This design was run with modified .lib files in place of the original ASAP7 PDK's. Gate delays, capacitances and power were changed (see the excerpt below), so these are not the results of the original ASAP7. The PDK's .lef, .gds and wire RC files are unchanged.

**config.mk**
```make
export PLATFORM = asap7
export DESIGN_NAME = pagerank_iter_engine
export DESIGN_NICKNAME = d
export VERILOG_FILES = /design/src/rtl/pagerank_pkg.sv /design/src/rtl/pagerank_mac.sv /design/src/rtl/pagerank_iter_engine.sv
export SDC_FILE = /design/constraint.sdc
export NUM_CORES = 2
export LEC_CHECK = 0
export ABC_AREA = 1
export BUFFER_PORTS_ARGS = -buffer_cell BUFx2_ASAP7_75t_R
export CELL_PAD_IN_SITES_DETAIL_PLACEMENT = 0
export CELL_PAD_IN_SITES_GLOBAL_PLACEMENT = 1
export CORE_AREA = 1 1 34 30.9
export CORNER = WC
export CTS_CLUSTER_SIZE = 14
export DETAILED_ROUTE_END_ITERATION = 8
export DIE_AREA = 0 0 35 31.9
export PLACE_DENSITY = 0.9
export SYNTH_ARGS = -nofsm -noshare
export SYNTH_HDL_FRONTEND = slang
export SYNTH_SLANG_ARGS = --single-unit
export TNS_END_PERCENT = 30
export WC_NLDM_LIB_FILES = /design/modified/asap7sc7p5t_AO_RVT_SS_nldm_211120.lib /design/modified/asap7sc7p5t_INVBUF_RVT_SS_nldm_220122.lib /design/modified/asap7sc7p5t_OA_RVT_SS_nldm_211120.lib /design/modified/asap7sc7p5t_SIMPLE_RVT_SS_nldm_211120.lib /design/modified/asap7sc7p5t_SEQ_RVT_SS_nldm_220123.lib
```
**constraint.sdc**
```tcl
# times in ps, capacitances in fF
create_clock -name clk -period 4850 [get_ports clk]
set_clock_uncertainty 10 [all_clocks]
set_input_delay 485 -clock clk [delete_from_list [all_inputs] [get_ports clk]]
set_output_delay 485 -clock clk [all_outputs]
set_load 3 [all_outputs]
```
**src/rtl/pagerank_pkg.sv**
```systemverilog
// pagerank_pkg: shared state encoding and fixed-point helpers for the PageRank engine
package pagerank_pkg;
  typedef enum logic [2:0] {IDLE, INIT, ACCUM, WRITE, CHECK, DONE} state_t;
  function automatic logic [63:0] base(input int unsigned w);
    return 64'd1 << w;
  endfunction
  function automatic logic [63:0] init_val(input int unsigned w, input int unsigned n);
    return base(w) / 64'(n);
  endfunction
  function automatic logic [63:0] teleport(input logic [63:0] d, input int unsigned n);
    return d / 64'(n);
  endfunction
  function automatic logic [63:0] sat_add(input logic [63:0] a, input logic [63:0] b, input int unsigned w);
    return (a + b >= base(w)) ? base(w) - 64'd1 : a + b;
  endfunction
endpackage

```
**src/rtl/pagerank_mac.sv**
```systemverilog
// pagerank_mac: damped weighted MAC with top-WIDTH truncation and saturating accumulate
module pagerank_mac
  import pagerank_pkg::*;
#(
  parameter int               WIDTH  = 16,
  parameter logic [WIDTH-1:0] DB     = '0,
  parameter logic [WIDTH-1:0] LOAD_V = '0
) (
  input  logic             clk,
  input  logic             reset,
  input  logic             load,
  input  logic             en,
  input  logic [WIDTH-1:0] w,
  input  logic [WIDTH-1:0] val,
  output logic [WIDTH-1:0] acc
);
  localparam int PW = 3 * WIDTH;
  logic [PW-1:0] prod;
  logic [WIDTH-1:0] acc_d, acc_q;
  always_comb begin
    prod  = PW'(DB) * PW'(w) * PW'(val);
    acc_d = load ? LOAD_V : en ? WIDTH'(sat_add(64'(acc_q), 64'(prod >> (2 * WIDTH)), WIDTH)) : acc_q;
  end
  always_ff @(posedge clk) acc_q <= reset ? '0 : acc_d;
  assign acc = acc_q;
endmodule

```
**src/rtl/pagerank_iter_engine.sv**
```systemverilog
// pagerank_iter_engine: sequential Jacobi PageRank solver, one MAC per clock
module pagerank_iter_engine
  import pagerank_pkg::*;
#(
  parameter int               N        = 4,
  parameter int               WIDTH    = 16,
  parameter logic [WIDTH-1:0] D        = 16'h2666,
  parameter int               MAX_ITER = 32,
  parameter logic [WIDTH-1:0] EPS      = 16'h0010
) (
  input  logic                          clk,
  input  logic                          reset,
  input  logic                          start,
  input  logic [N*N-1:0]                adjacency,
  input  logic [N*WIDTH-1:0]            weights,
  output logic                          busy,
  output logic                          done,
  output logic                          converged,
  output logic [$clog2(MAX_ITER+1)-1:0] iter_count,
  input  logic [$clog2(N)-1:0]          rd_addr,
  output logic [WIDTH-1:0]              rd_data
);
  localparam int AW = $clog2(N);
  localparam int IW = $clog2(MAX_ITER + 1);
  localparam logic [WIDTH-1:0] INIT_V = WIDTH'(init_val(WIDTH, N));
  localparam logic [WIDTH-1:0] TELE   = WIDTH'(teleport(64'(D), N));
  localparam logic [WIDTH-1:0] DB     = WIDTH'(base(WIDTH) - 64'(D));
  localparam logic [AW-1:0]    LAST   = AW'(N - 1);
  state_t state_d, state_q;
  logic [AW-1:0] p_d, p_q, k_d, k_q;
  logic [IW-1:0] iter_d, iter_q;
  logic sel_d, sel_q, conv_d, conv_q, mac_load, mac_en;
  logic [WIDTH-1:0] maxd_d, maxd_q, acc, old, diff;
  logic [N-1:0] adj_d [N], adj_q [N];
  logic [WIDTH-1:0] w_d [N], w_q [N];
  logic [WIDTH-1:0] bank_d [2][N], bank_q [2][N];
  // sel_q names the committed bank; the other one collects the iteration in flight
  assign old  = bank_q[sel_q][p_q];
  assign diff = acc > old ? acc - old : old - acc;
  always_comb begin
    state_d  = state_q;
    p_d      = p_q;
    k_d      = k_q;
    iter_d   = iter_q;
    sel_d    = sel_q;
    conv_d   = conv_q;
    maxd_d   = maxd_q;
    adj_d    = adj_q;
    w_d      = w_q;
    bank_d   = bank_q;
    mac_load = 1'b0;
    mac_en   = 1'b0;
    case (state_q)
      IDLE, DONE: if (start) begin
        state_d = INIT;
        conv_d  = 1'b0;
        for (int i = 0; i < N; i++) begin
          adj_d[i] = adjacency[i*N +: N];
          w_d[i]   = weights[i*WIDTH +: WIDTH];
        end
      end
      INIT: begin
        state_d  = ACCUM;
        iter_d   = '0;
        p_d      = '0;
        k_d      = '0;
        maxd_d   = '0;
        mac_load = 1'b1;
        for (int i = 0; i < N; i++) bank_d[sel_q][i] = INIT_V;
      end
      ACCUM: begin
        mac_en  = adj_q[p_q][k_q];
        k_d     = (k_q == LAST) ? '0 : k_q + 1'b1;
        state_d = (k_q == LAST) ? WRITE : ACCUM;
      end
      WRITE: begin
        bank_d[~sel_q][p_q] = acc;
        maxd_d   = diff > maxd_q ? diff : maxd_q;
        mac_load = 1'b1;
        p_d      = (p_q == LAST) ? '0 : p_q + 1'b1;
        state_d  = (p_q == LAST) ? CHECK : ACCUM;
      end
      CHECK: begin
        sel_d   = ~sel_q;
        iter_d  = iter_q + 1'b1;
        maxd_d  = '0;
        conv_d  = maxd_q <= EPS;
        state_d = (maxd_q <= EPS || iter_d == IW'(MAX_ITER)) ? DONE : ACCUM;
      end
      default: state_d = IDLE;
    endcase
  end
  always_ff @(posedge clk) begin
    if (reset) begin
      state_q <= IDLE;
      p_q     <= '0;
      k_q     <= '0;
      iter_q  <= '0;
      sel_q   <= 1'b0;
      conv_q  <= 1'b0;
      maxd_q  <= '0;
      for (int i = 0; i < N; i++) begin
        adj_q[i]     <= '0;
        w_q[i]       <= '0;
        bank_q[0][i] <= INIT_V;
        bank_q[1][i] <= INIT_V;
      end
    end else begin
      state_q <= state_d;
      p_q     <= p_d;
      k_q     <= k_d;
      iter_q  <= iter_d;
      sel_q   <= sel_d;
      conv_q  <= conv_d;
      maxd_q  <= maxd_d;
      adj_q   <= adj_d;
      w_q     <= w_d;
      bank_q  <= bank_d;
    end
  end
  pagerank_mac #(.WIDTH(WIDTH), .DB(DB), .LOAD_V(TELE)) u_mac (
    .clk  (clk),
    .reset(reset),
    .load (mac_load),
    .en   (mac_en),
    .w    (w_q[k_q]),
    .val  (bank_q[sel_q][k_q]),
    .acc  (acc)
  );
  assign busy       = state_q inside {INIT, ACCUM, WRITE, CHECK};
  assign done       = state_q == DONE;
  assign converged  = conv_q;
  assign iter_count = iter_q;
  assign rd_data    = (32'(rd_addr) < N) ? bank_q[sel_q][rd_addr] : '0;
endmodule
```
**asap7_excerpts/config.mk**
```make
# From asap7/config.mk (excerpt)
# The design's config.mk overrides what is set with ?=.
export DONT_USE_CELLS          = *x1p*_ASAP7* *xp*_ASAP7*
export DONT_USE_CELLS          += SDF* ICG*
export IO_PLACER_H             ?= M4
export IO_PLACER_V             ?= M5
export PLACE_DENSITY ?= 0.60
export MIN_ROUTING_LAYER       ?= M2
export MIN_CLK_ROUTING_LAYER   ?= M4
export MAX_ROUTING_LAYER       ?= M7
```
**asap7_excerpts/tech.lef**
```lef
# From asap7/lef/asap7_tech_1x_201209.lef (excerpt)
LAYER M2
  TYPE ROUTING ;
  DIRECTION HORIZONTAL ;
  WIDTH 0.018 ;
  PITCH 0.045 0.036 ;
END M2
LAYER M3
  TYPE ROUTING ;
  DIRECTION VERTICAL ;
  PITCH 0.036 ;
  WIDTH 0.018 ;
END M3
LAYER M4
  TYPE ROUTING ;
  DIRECTION HORIZONTAL ;
  PITCH 0.048 ;
  WIDTH 0.024 ;
END M4
LAYER M5
  TYPE ROUTING ;
  DIRECTION VERTICAL ;
  PITCH 0.048 ;
  WIDTH 0.024 ;
END M5
LAYER M6
  TYPE ROUTING ;
  DIRECTION HORIZONTAL ;
  PITCH 0.064 ;
  WIDTH 0.032 ;
END M6
LAYER M7
  TYPE ROUTING ;
  DIRECTION VERTICAL ;
  PITCH 0.064 ;
  WIDTH 0.032 ;
  TYPE ROUTING ;
  DIRECTION VERTICAL ;
END M7
# From asap7/lef/asap7sc7p5t_28_R_1x_220121a.lef (excerpt)
SITE asap7sc7p5t
  CLASS CORE ;
  SIZE 0.054 BY 0.270 ;
END asap7sc7p5t
```
**asap7_excerpts/setRC.tcl**
```tcl
# From asap7/setRC.tcl (excerpt)
# Resistance in kohm and capacitance in fF, per um of wire. Final timing uses extracted values instead.
set_layer_rc -layer M2 -resistance 4.62311E-02 -capacitance 1.84542E-01
set_layer_rc -layer M3 -resistance 3.63251E-02 -capacitance 1.53955E-01
set_layer_rc -layer M4 -resistance 2.03083E-02 -capacitance 1.89434E-01
set_layer_rc -layer M5 -resistance 1.93005E-02 -capacitance 1.71593E-01
set_layer_rc -layer M6 -resistance 1.18619E-02 -capacitance 1.76146E-01
set_layer_rc -layer M7 -resistance 1.25311E-02 -capacitance 1.47030E-01
set_wire_rc -signal -resistance 3.23151E-02 -capacitance 1.73323E-01
set_wire_rc -clock -resistance 5.13971E-02 -capacitance 1.44549E-01
```
**asap7_excerpts/modified/cells.lib**
```liberty
/* modified .lib (not the original values) */
/* Excerpt of the modified library that the flow read. It holds, for a selection of cell families,
   the type with the most instances after synthesis. Some cells of the worst setup path after layout
   are included. Some of that path's arcs have their delay table, with only the index points near
   the path's slews and loads. Where several tables fit an arc's edges, the slowest sets its delay;
   tables that set no delay on this path are left out. The other tables are samples, cut to their
   first index points. Units and nominal conditions, the same in each file, are given once. Other
   cells, attributes and tables are omitted. */
/* /design/modified/asap7sc7p5t_AO_RVT_SS_nldm_211120.lib (modified) */
library (asap7sc7p5t_AO_RVT_SS_nldm_211120) {
  delay_model : table_lookup;
  capacitive_load_unit (1,ff);
  leakage_power_unit : "1pW";
  time_unit : "1ps";
  voltage_unit : "1V";
  input_threshold_pct_fall : 50;
  input_threshold_pct_rise : 50;
  nom_voltage : 0.63;
  output_threshold_pct_fall : 50;
  output_threshold_pct_rise : 50;
  slew_lower_threshold_pct_fall : 10;
  slew_lower_threshold_pct_rise : 10;
  slew_upper_threshold_pct_fall : 90;
  slew_upper_threshold_pct_rise : 90;
  lu_table_template (delay_template_7x7_x1) {
    variable_1 : input_net_transition;
    variable_2 : total_output_net_capacitance;
  }
  cell (AO21x1_ASAP7_75t_R) {
    area : 0.08748;
    leakage_power () {
      value : 1515.79;
    }
    pin (Y) {
      direction : output;
      function : "(A1 * A2) + (B)";
    }
    pin (A1) {
      direction : input;
      capacitance : 0.643132;
    }
    pin (A2) {
      direction : input;
      capacitance : 0.660315;
    }
    pin (B) {
      direction : input;
      capacitance : 0.661426;
    }
  }
  cell (AOI21x1_ASAP7_75t_R) {
    area : 0.11664;
    pin (Y) {
      direction : output;
      function : "(!A1 * !B) + (!A2 * !B)";
      timing () {
        related_pin : "A1";
        timing_sense : negative_unate;
        timing_type : combinational;
        cell_fall (delay_template_7x7_x1) {
          index_1 ("80, 160, 320");
          index_2 ("0.72, 1.44");
          values ( \
            "18.8323, 22.9218", \
            "25.0428, 30.5041", \
            "33.52, 40.7718" \
          );
        }
      }
    }
    pin (A1) {
      direction : input;
      capacitance : 1.28681;
    }
    pin (A2) {
      direction : input;
      capacitance : 1.10669;
    }
    pin (B) {
      direction : input;
      capacitance : 1.33294;
    }
  }
}
/* /design/modified/asap7sc7p5t_INVBUF_RVT_SS_nldm_220122.lib (modified) */
library (asap7sc7p5t_INVBUF_RVT_SS_nldm_211120) {
  lu_table_template (delay_template_7x7_x1) {
    variable_1 : input_net_transition;
    variable_2 : total_output_net_capacitance;
  }
  power_lut_template (power_template_7x7_x1) {
    variable_1 : input_transition_time;
    variable_2 : total_output_net_capacitance;
  }
  cell (BUFx2_ASAP7_75t_R) {
    area : 0.0729;
    leakage_power () {
      value : 999.527;
    }
    pin (Y) {
      direction : output;
      function : "A";
      timing () {
        related_pin : "A";
        timing_sense : positive_unate;
        timing_type : combinational;
        cell_fall (delay_template_7x7_x1) {
          index_1 ("40, 80, 160");
          index_2 ("11.52, 23.04");
          values ( \
            "54.1614, 76.8894", \
            "63.8308, 86.5299", \
            "76.665, 99.5109" \
          );
        }
      }
    }
    pin (A) {
      direction : input;
      capacitance : 0.592605;
    }
  }
  cell (INVx1_ASAP7_75t_R) {
    area : 0.04374;
    leakage_power () {
      value : 417.223;
    }
    pin (Y) {
      direction : output;
      function : "!A";
      internal_power () {
        related_pin : "A";
        rise_power (power_template_7x7_x1) {
          index_1 ("5, 10");
          index_2 ("0.72, 1.44");
          values ( \
            "0.0556095, 0.0564679", \
            "0.0540198, 0.0552434" \
          );
        }
      }
    }
    pin (A) {
      direction : input;
      capacitance : 0.746608;
    }
  }
  cell (INVx5_ASAP7_75t_R) {
    area : 0.10206;
    pin (Y) {
      direction : output;
      function : "!A";
      timing () {
        related_pin : "A";
        timing_sense : negative_unate;
        timing_type : combinational;
        cell_fall (delay_template_7x7_x1) {
          index_1 ("80, 160, 320");
          index_2 ("5.76, 11.52");
          values ( \
            "20.4612, 28.1496", \
            "27.7392, 38.4808", \
            "37.5469, 52.3536" \
          );
        }
      }
    }
    pin (A) {
      direction : input;
      capacitance : 3.48015;
    }
  }
}
/* /design/modified/asap7sc7p5t_OA_RVT_SS_nldm_211120.lib (modified) */
library (asap7sc7p5t_OA_RVT_SS_nldm_211120) {
  lu_table_template (delay_template_7x7_x1) {
    variable_1 : input_net_transition;
    variable_2 : total_output_net_capacitance;
  }
  cell (OA21x2_ASAP7_75t_R) {
    area : 0.10206;
    leakage_power () {
      value : 1547.32;
    }
    pin (Y) {
      direction : output;
      function : "(A1 * B) + (A2 * B)";
      timing () {
        related_pin : "A1";
        timing_sense : positive_unate;
        timing_type : combinational;
        cell_rise (delay_template_7x7_x1) {
          index_1 ("5, 10");
          index_2 ("1.44, 2.88");
          values ( \
            "21.1381, 25.1996", \
            "22.2099, 26.277" \
          );
        }
      }
    }
    pin (A1) {
      direction : input;
      capacitance : 0.666907;
    }
    pin (A2) {
      direction : input;
      capacitance : 0.705801;
    }
    pin (B) {
      direction : input;
      capacitance : 0.69109;
    }
  }
}
/* /design/modified/asap7sc7p5t_SIMPLE_RVT_SS_nldm_211120.lib (modified) */
library (asap7sc7p5t_SIMPLE_RVT_SS_nldm_211120) {
  lu_table_template (delay_template_7x7_x1) {
    variable_1 : input_net_transition;
    variable_2 : total_output_net_capacitance;
  }
  power_lut_template (power_template_7x7_x1) {
    variable_1 : input_transition_time;
    variable_2 : total_output_net_capacitance;
  }
  cell (AND2x2_ASAP7_75t_R) {
    area : 0.08748;
    leakage_power () {
      value : 1445.41;
    }
    pin (Y) {
      direction : output;
      function : "(A * B)";
      timing () {
        related_pin : "A";
        timing_sense : positive_unate;
        timing_type : combinational;
        cell_fall (delay_template_7x7_x1) {
          index_1 ("20, 40");
          index_2 ("1.44, 2.88, 5.76");
          values ( \
            "30.7151, 34.8965, 41.9532", \
            "37.234, 41.3998, 48.4842" \
          );
        }
      }
    }
    pin (A) {
      direction : input;
      capacitance : 0.456446;
    }
    pin (B) {
      direction : input;
      capacitance : 0.500196;
    }
  }
  cell (FAx1_ASAP7_75t_R) {
    area : 0.20412;
    leakage_power () {
      value : 2299.26;
    }
    pin (CON) {
      direction : output;
      function : "(!A * !B) + (!A * !CI) + (!B * !CI)";
      timing () {
        related_pin : "CI";
        timing_sense : negative_unate;
        timing_type : combinational;
        when : "(!A * B)";
        cell_rise (delay_template_7x7_x1) {
          index_1 ("20, 40");
          index_2 ("0.72, 1.44, 2.88");
          values ( \
            "16.9668, 22.0144, 31.9022", \
            "20.2243, 25.1965, 35.1847" \
          );
        }
      }
      internal_power () {
        related_pin : "CI";
        when : "(!A * B)";
        rise_power (power_template_7x7_x1) {
          index_1 ("5, 10, 20");
          index_2 ("0.72, 1.44");
          values ( \
            "0.095138, 0.0954767", \
            "0.094558, 0.0951432", \
            "0.0930848, 0.0938138" \
          );
        }
      }
    }
    pin (SN) {
      direction : output;
      function : "(A * B * !CI) + (A * !B * CI) + (!A * B * CI) + (!A * !B * !CI)";
    }
    pin (A) {
      direction : input;
      capacitance : 2.45487;
    }
    pin (B) {
      direction : input;
      capacitance : 2.68606;
    }
    pin (CI) {
      direction : input;
      capacitance : 2.03831;
    }
  }
  cell (NAND2x1_ASAP7_75t_R) {
    area : 0.08748;
    leakage_power () {
      value : 703.731;
    }
    pin (Y) {
      direction : output;
      function : "(!A) + (!B)";
    }
    pin (A) {
      direction : input;
      capacitance : 1.01739;
    }
    pin (B) {
      direction : input;
      capacitance : 1.01689;
    }
  }
  cell (NAND2x2_ASAP7_75t_R) {
    area : 0.1458;
    pin (Y) {
      direction : output;
      function : "(!A) + (!B)";
      timing () {
        related_pin : "B";
        timing_sense : negative_unate;
        timing_type : combinational;
        cell_rise (delay_template_7x7_x1) {
          index_1 ("20, 40, 80");
          index_2 ("2.88, 5.76");
          values ( \
            "20.4714, 29.2071", \
            "26.9155, 35.9312", \
            "35.9465, 48.0901" \
          );
        }
      }
    }
    pin (A) {
      direction : input;
      capacitance : 1.97034;
    }
    pin (B) {
      direction : input;
      capacitance : 2.10204;
    }
  }
  cell (NOR2x1_ASAP7_75t_R) {
    area : 0.08748;
    leakage_power () {
      value : 865.619;
    }
    pin (Y) {
      direction : output;
      function : "(!A * !B)";
    }
    pin (A) {
      direction : input;
      capacitance : 0.911999;
    }
    pin (B) {
      direction : input;
      capacitance : 0.926984;
    }
  }
  cell (NOR3x1_ASAP7_75t_R) {
    area : 0.16038;
    pin (Y) {
      direction : output;
      function : "(!A * !B * !C)";
      timing () {
        related_pin : "A";
        timing_sense : negative_unate;
        timing_type : combinational;
        cell_fall (delay_template_7x7_x1) {
          index_1 ("10, 20, 40, 80");
          index_2 ("2.88, 5.76");
          values ( \
            "17.2645, 27.1186", \
            "19.7586, 29.6677", \
            "25.0328, 34.8875", \
            "34.035, 45.6987" \
          );
        }
      }
    }
    pin (A) {
      direction : input;
      capacitance : 1.19955;
    }
    pin (B) {
      direction : input;
      capacitance : 1.16279;
    }
    pin (C) {
      direction : input;
      capacitance : 1.11902;
    }
  }
  cell (OR2x2_ASAP7_75t_R) {
    area : 0.08748;
    pin (Y) {
      direction : output;
      function : "(A) + (B)";
      timing () {
        related_pin : "B";
        timing_sense : positive_unate;
        timing_type : combinational;
        cell_fall (delay_template_7x7_x1) {
          index_1 ("5, 10, 20");
          index_2 ("2.88, 5.76");
          values ( \
            "26.3555, 32.0394", \
            "27.1878, 32.8702", \
            "29.0593, 34.7428" \
          );
        }
      }
    }
    pin (A) {
      direction : input;
      capacitance : 0.586562;
    }
    pin (B) {
      direction : input;
      capacitance : 0.603658;
    }
  }
  cell (OR3x1_ASAP7_75t_R) {
    area : 0.08748;
    leakage_power () {
      value : 1081.57;
    }
    pin (Y) {
      direction : output;
      function : "(A) + (B) + (C)";
    }
    pin (A) {
      direction : input;
      capacitance : 0.680982;
    }
    pin (B) {
      direction : input;
      capacitance : 0.63352;
    }
    pin (C) {
      direction : input;
      capacitance : 0.634166;
    }
  }
  cell (XOR2x2_ASAP7_75t_R) {
    area : 0.16038;
    leakage_power () {
      value : 2106.58;
    }
    pin (Y) {
      direction : output;
      function : "(A * !B) + (!A * B)";
      timing () {
        related_pin : "A";
        timing_sense : positive_unate;
        timing_type : combinational;
        when : "!B";
        cell_fall (delay_template_7x7_x1) {
          index_1 ("10, 20");
          index_2 ("1.44, 2.88");
          values ( \
            "28.783, 32.6829", \
            "30.7689, 34.6679" \
          );
        }
      }
    }
    pin (A) {
      direction : input;
      capacitance : 0.855728;
    }
    pin (B) {
      direction : input;
      capacitance : 0.910168;
    }
  }
}
/* /design/modified/asap7sc7p5t_SEQ_RVT_SS_nldm_220123.lib (modified) */
library (asap7sc7p5t_SEQ_RVT_SS_nldm_220123) {
  lu_table_template (delay_template_7x7) {
    variable_1 : input_net_transition;
    variable_2 : total_output_net_capacitance;
  }
  power_lut_template (passive_power_template_7x1) {
    variable_1 : input_transition_time;
  }
  cell (DFFHQNx1_ASAP7_75t_R) {
    area : 0.2916;
    leakage_power () {
      value : 3494.55;
    }
    pin (QN) {
      direction : output;
      function : "IQN";
      timing () {
        related_pin : "CLK";
        timing_sense : non_unate;
        timing_type : rising_edge;
        cell_rise (delay_template_7x7) {
          index_1 ("5, 10, 20");
          index_2 ("11.52, 23.04");
          values ( \
            "145.194, 217.656", \
            "146.965, 219.427", \
            "150.562, 223.027" \
          );
        }
      }
    }
    pin (CLK) {
      direction : input;
      capacitance : 0.500235;
      internal_power () {
        when : "(!D * !QN)";
        fall_power (passive_power_template_7x1) {
          index_1 ("5, 10");
          values ( \
            "0.352016, 0.350375" \
          );
        }
      }
    }
    pin (D) {
      direction : input;
      capacitance : 0.587693;
    }
    ff (IQN,IQNN) {
      clocked_on : "CLK";
      next_state : "!D";
    }
  }
}
```
Results with the modified .lib:
# Word level (Yosys, flattened, before mapping)
# Cells that the tools add are included.
# Widths: inputs -> output; s select.
dict set report word_totals {
  register_bits 255
  latch_bits 0
  ram_bits 0
  romBits 0
  out_inout_bits 25
  wordCells 147
  n_memories 0
}
dict set report classes {
  add_sub_neg 6
  n_mul 2
  n_div 0
  order_cmp 13
  eq_ne 10
  n_shift 0
  muxes 54
  bitwise_logic 18
  reduce_logical 19
}
# operator n
set ops {}
lappend ops {{$and 120x120->120} 4}
lappend ops {{$not 120->120} 4}
lappend ops {{$demux 64 s1} 5}
lappend ops {{$mux 64} 5}
lappend ops {{$pmux 128 s2} 1}
lappend ops {{$mux 16} 13}
lappend ops {{$bmux 16 s2} 4}
lappend ops {{$bwmux 128} 1}
lappend ops {{$mux 48} 1}
lappend ops {{$mul 31x16->47} 1}
lappend ops {{$demux 16 s2} 1}
lappend ops {{$gt 16x16->1} 2}
lappend ops {{$mux 32} 1}
lappend ops {{$or 8x8->8} 4}
lappend ops {{$pmux 16 s2} 1}
lappend ops {{$sub 16x16->16} 2}
lappend ops {{$mul 15x16->31 const A} 1}
lappend ops {{$mux 12} 2}
lappend ops {{$add 16x16->17} 1}
lappend ops {{$ge 17x17->1 const B} 1}
lappend ops {{$le 16x5->1 const B} 1}
lappend ops {{$pmux 3 s5} 1}
lappend ops {{$pmux 6 s2} 1}
lappend ops {{$reduce_bool 2->1} 6}
lappend ops {{other kinds (30)} 58}

# Logic depth before layout (Yosys ltp)
dict set report depth {
  ltp_word 13
  mapped_depth 71
}

# By module
# From an unflattened synthesis, not the netlist that was laid out.
dict set report unflattened {
  hier_cells 5219
  hier_area_um2 560.484
}
# module n_inst cells_per_inst area_each_um2 seq_area_each_um2
set by_module_without_submodules {}
lappend by_module_without_submodules {pagerank_mac 1 3029 309.431 4.666}
lappend by_module_without_submodules {pagerank_iter_engine 1 2190 251.053 69.692}

# Least setup slack after synthesis
# OpenSTA, ideal clock, no wires.
dict set report synth_timing {
  path_type {register to register}
  startpoint {register k_q[0]}
  endpoint {register u_mac.acc_q[1], in the netlist u_mac.acc[1]}
  setup_time_ps 28.0
  arrival_ps 1982.3
  required_ps 4812.0
  setup_slack_ps 2829.6
  path_stages_with_launch 69
  period_less_slack_ps 2020.4
  cell_sequence {DFFHQNx1 > BUFx12f > INVx6 > NOR2x2 > BUFx2 > BUFx2 > AO22x1 > AO221x1 > BUFx2 > XOR2x2 > XOR2x2 > FAx1 > XNOR2x2 > INVx1 > XOR2x2 > FAx1 > INVx1 > FAx1 > [33 not listed] > INVx1 > OAI21x1 > AOI21x1 > OAI21x1 > AO21x1 > AOI21x1 > XOR2x2 > OR2x2 > NAND2x1 > NOR3x1 > AND2x2 > AOI21x1 > NOR3x1 > NAND2x2 > NAND2x2 > NOR2x2 > BUFx12f > AOI21x1}
}
dict set report synth_via {
  elab_chain_len 9
}
# element line_no
set synth_lines {}
lappend synth_lines {{start, declared} pagerank_iter_engine.sv:30} ;# logic [AW-1:0] p_d, p_q, k_d, k_q;
lappend synth_lines {{start signal, assigned} pagerank_iter_engine.sv:111} ;# k_q <= k_d;
lappend synth_lines {{$not 2->3 (not written as such)} {pagerank_iter_engine.sv:126, pagerank_iter_engine.sv:127}}
lappend synth_lines {{$bmux 16 s2} pagerank_iter_engine.sv:126} ;# .w (w_q[k_q]),
lappend synth_lines {{$mux 16 (not written as such) (2 in a row)} pagerank_iter_engine.sv:126}
lappend synth_lines {{$mul 15x16->31} pagerank_mac.sv:21} ;# prod = PW'(DB) * PW'(w) * PW'(val);
lappend synth_lines {{$mul 31x16->47} pagerank_mac.sv:21}
lappend synth_lines {{$add 16x16->17} pagerank_pkg.sv:14} ;# return (a + b >= base(w)) ? base(w) - 64'd1 : a + b;
lappend synth_lines {{$ge 17x17->1} pagerank_pkg.sv:14}
lappend synth_lines {{$mux 16} pagerank_pkg.sv:14}
lappend synth_lines {{end signal, assigned} pagerank_mac.sv:24} ;# always_ff @(posedge clk) acc_q <= reset ? '0 : acc_d;
lappend synth_lines {{end, declared} pagerank_mac.sv:19} ;# logic [WIDTH-1:0] acc_d, acc_q;
# Parallel ways exist; a longest one is shown, timed or not. The select of a mux whose other input is x is not followed.
# A chain may end at the register's enable or synchronous reset.

# Worst setup path after layout
dict set report layout_timing {
  startpoint {register k_q[1]}
  endpoint {register u_mac.acc_q[15], in the netlist u_mac.acc[15]}
}
# Same word-level chain as after synthesis.

# Cells and area after synthesis, for the excerpt's cell types
# cell n area_um2
set synth_cells_by_type {}
lappend synth_cells_by_type {INVx1 1297 56.731}
lappend synth_cells_by_type {NOR2x1 619 54.150}
lappend synth_cells_by_type {FAx1 469 95.732}
lappend synth_cells_by_type {AND2x2 407 35.604}
lappend synth_cells_by_type {AO21x1 336 29.393}
lappend synth_cells_by_type {DFFHQNx1 255 74.358}
lappend synth_cells_by_type {XOR2x2 229 36.727}
lappend synth_cells_by_type {OA21x2 226 23.066}
lappend synth_cells_by_type {BUFx2 197 14.361}
lappend synth_cells_by_type {NAND2x1 194 16.971}
lappend synth_cells_by_type {AOI21x1 131 15.280}
lappend synth_cells_by_type {NOR3x1 34 5.453}
lappend synth_cells_by_type {OR3x1 20 1.750}
lappend synth_cells_by_type {OR2x2 17 1.487}
lappend synth_cells_by_type {NAND2x2 3 0.437}
lappend synth_cells_by_type {INVx5 1 0.102}
lappend synth_cells_by_type {{types not in the excerpt (27)} 502 63.379}
lappend synth_cells_by_type {{all cells} 4937 524.982}

# Worst setup path after layout, arc by arc
# Extracted parasitics: loads include the wires, and delays are computed at the effective capacitance, not at the whole load.
dict set report layout_launch {
  path_type {register to register}
  launch_clock_arrival_ps 115.2
}
# cell pins edge_in_out input_wire_delay_ps input_slew_ps fanout load_fF arc_delay_ps
set layout_path_arcs {}
lappend layout_path_arcs {DFFHQNx1 CLK->QN rise->rise 0.0 16.4 9 13.46 161.1}
lappend layout_path_arcs {INVx5 A->Y rise->fall 0.7 206.4 7 8.87 36.5}
lappend layout_path_arcs {NOR2x2 B->Y fall->rise 1.3 46.3 26 32.55 83.1}
lappend layout_path_arcs {INVx1 A->Y rise->fall 4.2 183.4 3 3.82 51.6}
lappend layout_path_arcs {NOR2x1 B->Y fall->rise 0.2 60.3 1 0.81 16.7}
lappend layout_path_arcs {INVx1 A->Y rise->fall 0.1 21.4 1 1.29 12.1}
lappend layout_path_arcs {NAND3x1 B->Y fall->rise 0.1 13.2 12 11.47 80.4}
lappend layout_path_arcs {INVx1 A->Y rise->fall 2.2 172.3 3 3.85 50.5}
lappend layout_path_arcs {BUFx2 A->Y fall->fall 0.2 58.8 16 18.98 66.9}
lappend layout_path_arcs {NOR2x1 B->Y fall->rise 4.8 93.7 2 1.42 24.4}
lappend layout_path_arcs {INVx1 A->Y rise->fall 0.1 32.6 1 2.23 18.3}
lappend layout_path_arcs {FAx1 CI->CON fall->rise 0.2 21.7 1 2.84 31.8}
lappend layout_path_arcs {{[40 not listed]} n/a n/a n/a n/a n/a n/a n/a}
lappend layout_path_arcs {AOI21x1 A2->Y rise->fall 0.3 26.7 2 1.95 14.8}
lappend layout_path_arcs {XOR2x2 A->Y fall->fall 0.1 18.8 2 1.71 31.2}
lappend layout_path_arcs {OR2x2 B->Y fall->fall 0.1 14.1 3 3.20 28.5}
lappend layout_path_arcs {NAND2x1 B->Y fall->rise 0.3 18.2 4 3.72 33.3}
lappend layout_path_arcs {NOR3x1 C->Y rise->fall 0.2 59.3 2 1.74 28.3}
lappend layout_path_arcs {AND2x2 A->Y fall->fall 0.1 28.1 1 1.35 33.1}
lappend layout_path_arcs {AOI21x1 A1->Y fall->rise 0.1 13.2 2 2.24 17.9}
lappend layout_path_arcs {NOR3x1 A->Y rise->fall 0.2 29.9 2 3.30 23.6}
lappend layout_path_arcs {NAND2x2 B->Y fall->rise 0.3 33.4 2 3.34 26.1}
lappend layout_path_arcs {NAND2x2 A->Y rise->fall 0.3 31.3 1 2.01 16.4}
lappend layout_path_arcs {NOR2x2 B->Y fall->rise 0.2 20.3 14 17.91 46.4}
lappend layout_path_arcs {AOI21x1 A1->Y rise->fall 1.9 107.1 1 0.82 21.6}
dict set report layout_path_end {
  arrival_ps 2405.7
  required_ps 4934.8
  setup_slack_ps 2529.1
}

Results with the modified .lib:
==> key figures <==
Worst hold path
  • Min-delay worst type: reg -> reg
  • Hold Path Origin: u_mac.acc[15]
  • Hold path endpoint: u_mac.acc[15]
  • Hold depth: 2

Global route
  • First-pass GRT wire length: 19.4 mm
  • Top Usage Layer GRT: M2
  • GR Layer Usage M2: 0.343
  • GR Layer Usage M3: 0.272
  • Pin count of the biggest net entering global routing: 121
  • GR Overflow Total: 0
  • M4 usage: 0.0386
  • Vias in the first global route: 35000
  • Global Route Usage Sum: 0.137

Critical path
  • Worst reg2reg startpoint: k_q[1]
  • Slowest CP cell: DFFHQNx1
  • Worst Path Class, Setup: reg -> reg
  • Cell mode on critical path: INVx1
  • CP Launch Type: flip-flop
  • Critical Path RT: 4935 ps
  • Reg2reg end: u_mac.acc[15]
  • Slowest stage delay, CP: 161 ps
  • Crit path DAT: 2406 ps
  • Reg2Reg Setup Slack: 2529 ps
  • Peak fanout along the critical path: 26
  • Crit end category: flip-flop
  • Worst r2r path cells: 62

Logic synthesis
  • Cells after Synth: 4937
  • Mapped Avg Cell Area: 0.106 um2
  • Share of the synthesized area in the top cell type: 0.182
  • Leading area contributor after synthesis: FAx1
  • Ys Warns: 1
  • Sequential share of the synthesized area: 0.142
  • Yosys reg bits: 255
  • Synth area leaders: FAx1 18%, DFFHQNx1 14%, INVx1 11%
  • Post-Syn Nets: 5491
  • Post-synth cell types: 43
  • Ys flop type: DFFHQNx1
  • Mapped Area: 525 um2
  • Share of synthesized flip-flops with an asynchronous set or reset: 0

Detailed routing
  • Vias per cell: 7.48
  • Routed vias: 38700
  • Final antenna-violating net count: 0
  • DRC errors left: 0
  • Final WL: 12.6 mm
  • DRT iter0 DRCs: 1121
  • Routed WL per cell: 2.44 um
  • Pre-antenna DRT Iters: 4

STA
  • Fin crit period: 2321 ps
  • Max Freq: 431 MHz
  • Setup TNS: 0 ps
  • RSZ-0062 raised after global routing: no
  • Fin crit share: 0.479
  • Worst slew margin: 0.127
  • Final setup violating endpoints: 0
  • Final-report hold violation count: 0
  • Slew Viols, Final: 0
  • Least-Margin Pin Slew: 279 ps

Run status
  • Status: complete, no violations

Finish
  • Share of cells above drive strength 1: 0.235
  • Commonest non-fill, non-tap cell in the layout: INVx1
  • # diodes: 0
  • Fill cells: 5433
  • Most frequent cells in the layout: 1295 x INVx1, 619 x NOR2x1, 469 x FAx1
  • Final Net Count: 5444
  • Register area: 74.4 um2
  • Area growth from synthesis to layout: 1.97%
  • Final design utilization: 0.547
  • Area occupied by multi-input gates: 377 um2

Floorplan
  • Die width: 35 um
  • Row Count: 110
  • Die ar.: 0.00112 mm2
  • Num ports: 110
  • Starting Density: 0.537
  • Die H: 31.9 um
  • Core area: 978 um2

Clocking
  • H-tree Lvls: 1
  • Post-cts hold buffer count: 0
  • Clock latency on the worst-skew pair: 117 ps
  • Clock Path Buffers: 3
  • CTS root buf: BUFx8
  • Total CTS buffers: 22
  • Post-CTS Setup Repair Bufs: 0
  • Clk pin slew, worst setup/hold paths: 17 ps
  • CTS Sinks: 255
  • Post-CTS sizing: 0
  • CTS tree: done

Placement
  • Gpl congestion: 0.635
  • Number of port buffers: 109
  • Post-DP HPWL: 10.2 mm

Flow run
  • Max_cap viols: 0
-- worst max path at each step --
stage	from	endpoint	slack, ps	cells after the start
floorplan	k_q[0]	u_mac.acc[1]	2830	68
global placement	k_q[1]	u_mac.acc[15]	2598	62
detailed placement	k_q[1]	u_mac.acc[15]	2561	62
CTS	k_q[1]	u_mac.acc[15]	2541	62
global route	k_q[1]	u_mac.acc[15]	2426	62
finish	k_q[1]	u_mac.acc[15]	2529	62
-- registers in the layout, indices dropped and copies added, names as in the netlist --
register,flops
converged,1
u_mac.acc,16
iter_count,6
sel_q,1
p_q,2
state_q,3
maxd_q,16
adj_q,16
w_q,64
k_q,2
bank_q,128
-- worst max-delay path, delay by kind of cell, from the launching register on --
kind            cells  cell delay, ps
xor+xnor            3             125
simple gates       22             823
compound gates     11             255
buf+inv            16             487
fa+ha+maj          10             406
flops               1             161
-- synth_stat cells (all sizes together), types with 2 or more instances --
master / n
MAJ: 26
OR4: 4
AND2: 407
OAI21: 69
NAND2: 197
NOR3: 34
OAI22: 10
OA211: 16
XOR2: 232
AND4: 5
DFFHQN: 255
BUF: 209
AOI21: 131
AO21: 336
AO32: 121
FA: 469
AND3: 55
AOI211: 2
AOI221: 14
AO221: 23
AO22: 56
XNOR2: 31
OR3: 20
INV: 1305
AND5: 2
NOR2: 631
OA21: 226
OR2: 17
AOI22: 31
-- per-layer routing --
| metal | vias up | share of wire | wire length [um] |
|---|---|---|---|
| M7 | - | 0 | 0 |
| M5 | 2 | 0.014 | 181 |
| M4 | 166 | 0.16 | 2050 |
| M1 | 13900 | - | - |
| M6 | 0 | 0.000079 | 1 |
| M2 | 21600 | 0.35 | 4390 |
| M3 | 3085 | 0.47 | 5990 |
-- through the flow --
stage,cell area (um2),setup WS (ps),instances,hold slack (ps)
floorplan,525,2830,4937,72.8
global placement,527,2598,5142,75.5
detailed placement,527,2561,5142,76.1
CTS,535,2541,5176,76.1
global route,535,2426,5176,80.4
finish,535,2529,5176,75.8
-- cell families (layout without fill, tap and decap cells) --
group / Yosys count / count (layout) / synth area share
flops: 255 / 255 / 0.142
compound gates: 1036 / 1036 / 0.213
xor+xnor: 263 / 263 / 0.0805
simple gates: 1374 / 1374 / 0.236
buf+inv: 1514 / 1477 / 0.140
fa+ha+maj: 495 / 495 / 0.189
-- area by class of cell --
type	count	share of cell area
Clock inverter	2	0.00109
Sequential cell	255	0.139
Timing Repair Buffer	138	0.0190
Multi-Input combinational cell	3168	0.705
Inverter	1305	0.107
Tap cell	276	0.0150
Clock buffer	32	0.0137
Power is not shown: default switching activity piles up to over one toggle a cycle in this logic, so the estimate is an artifact.
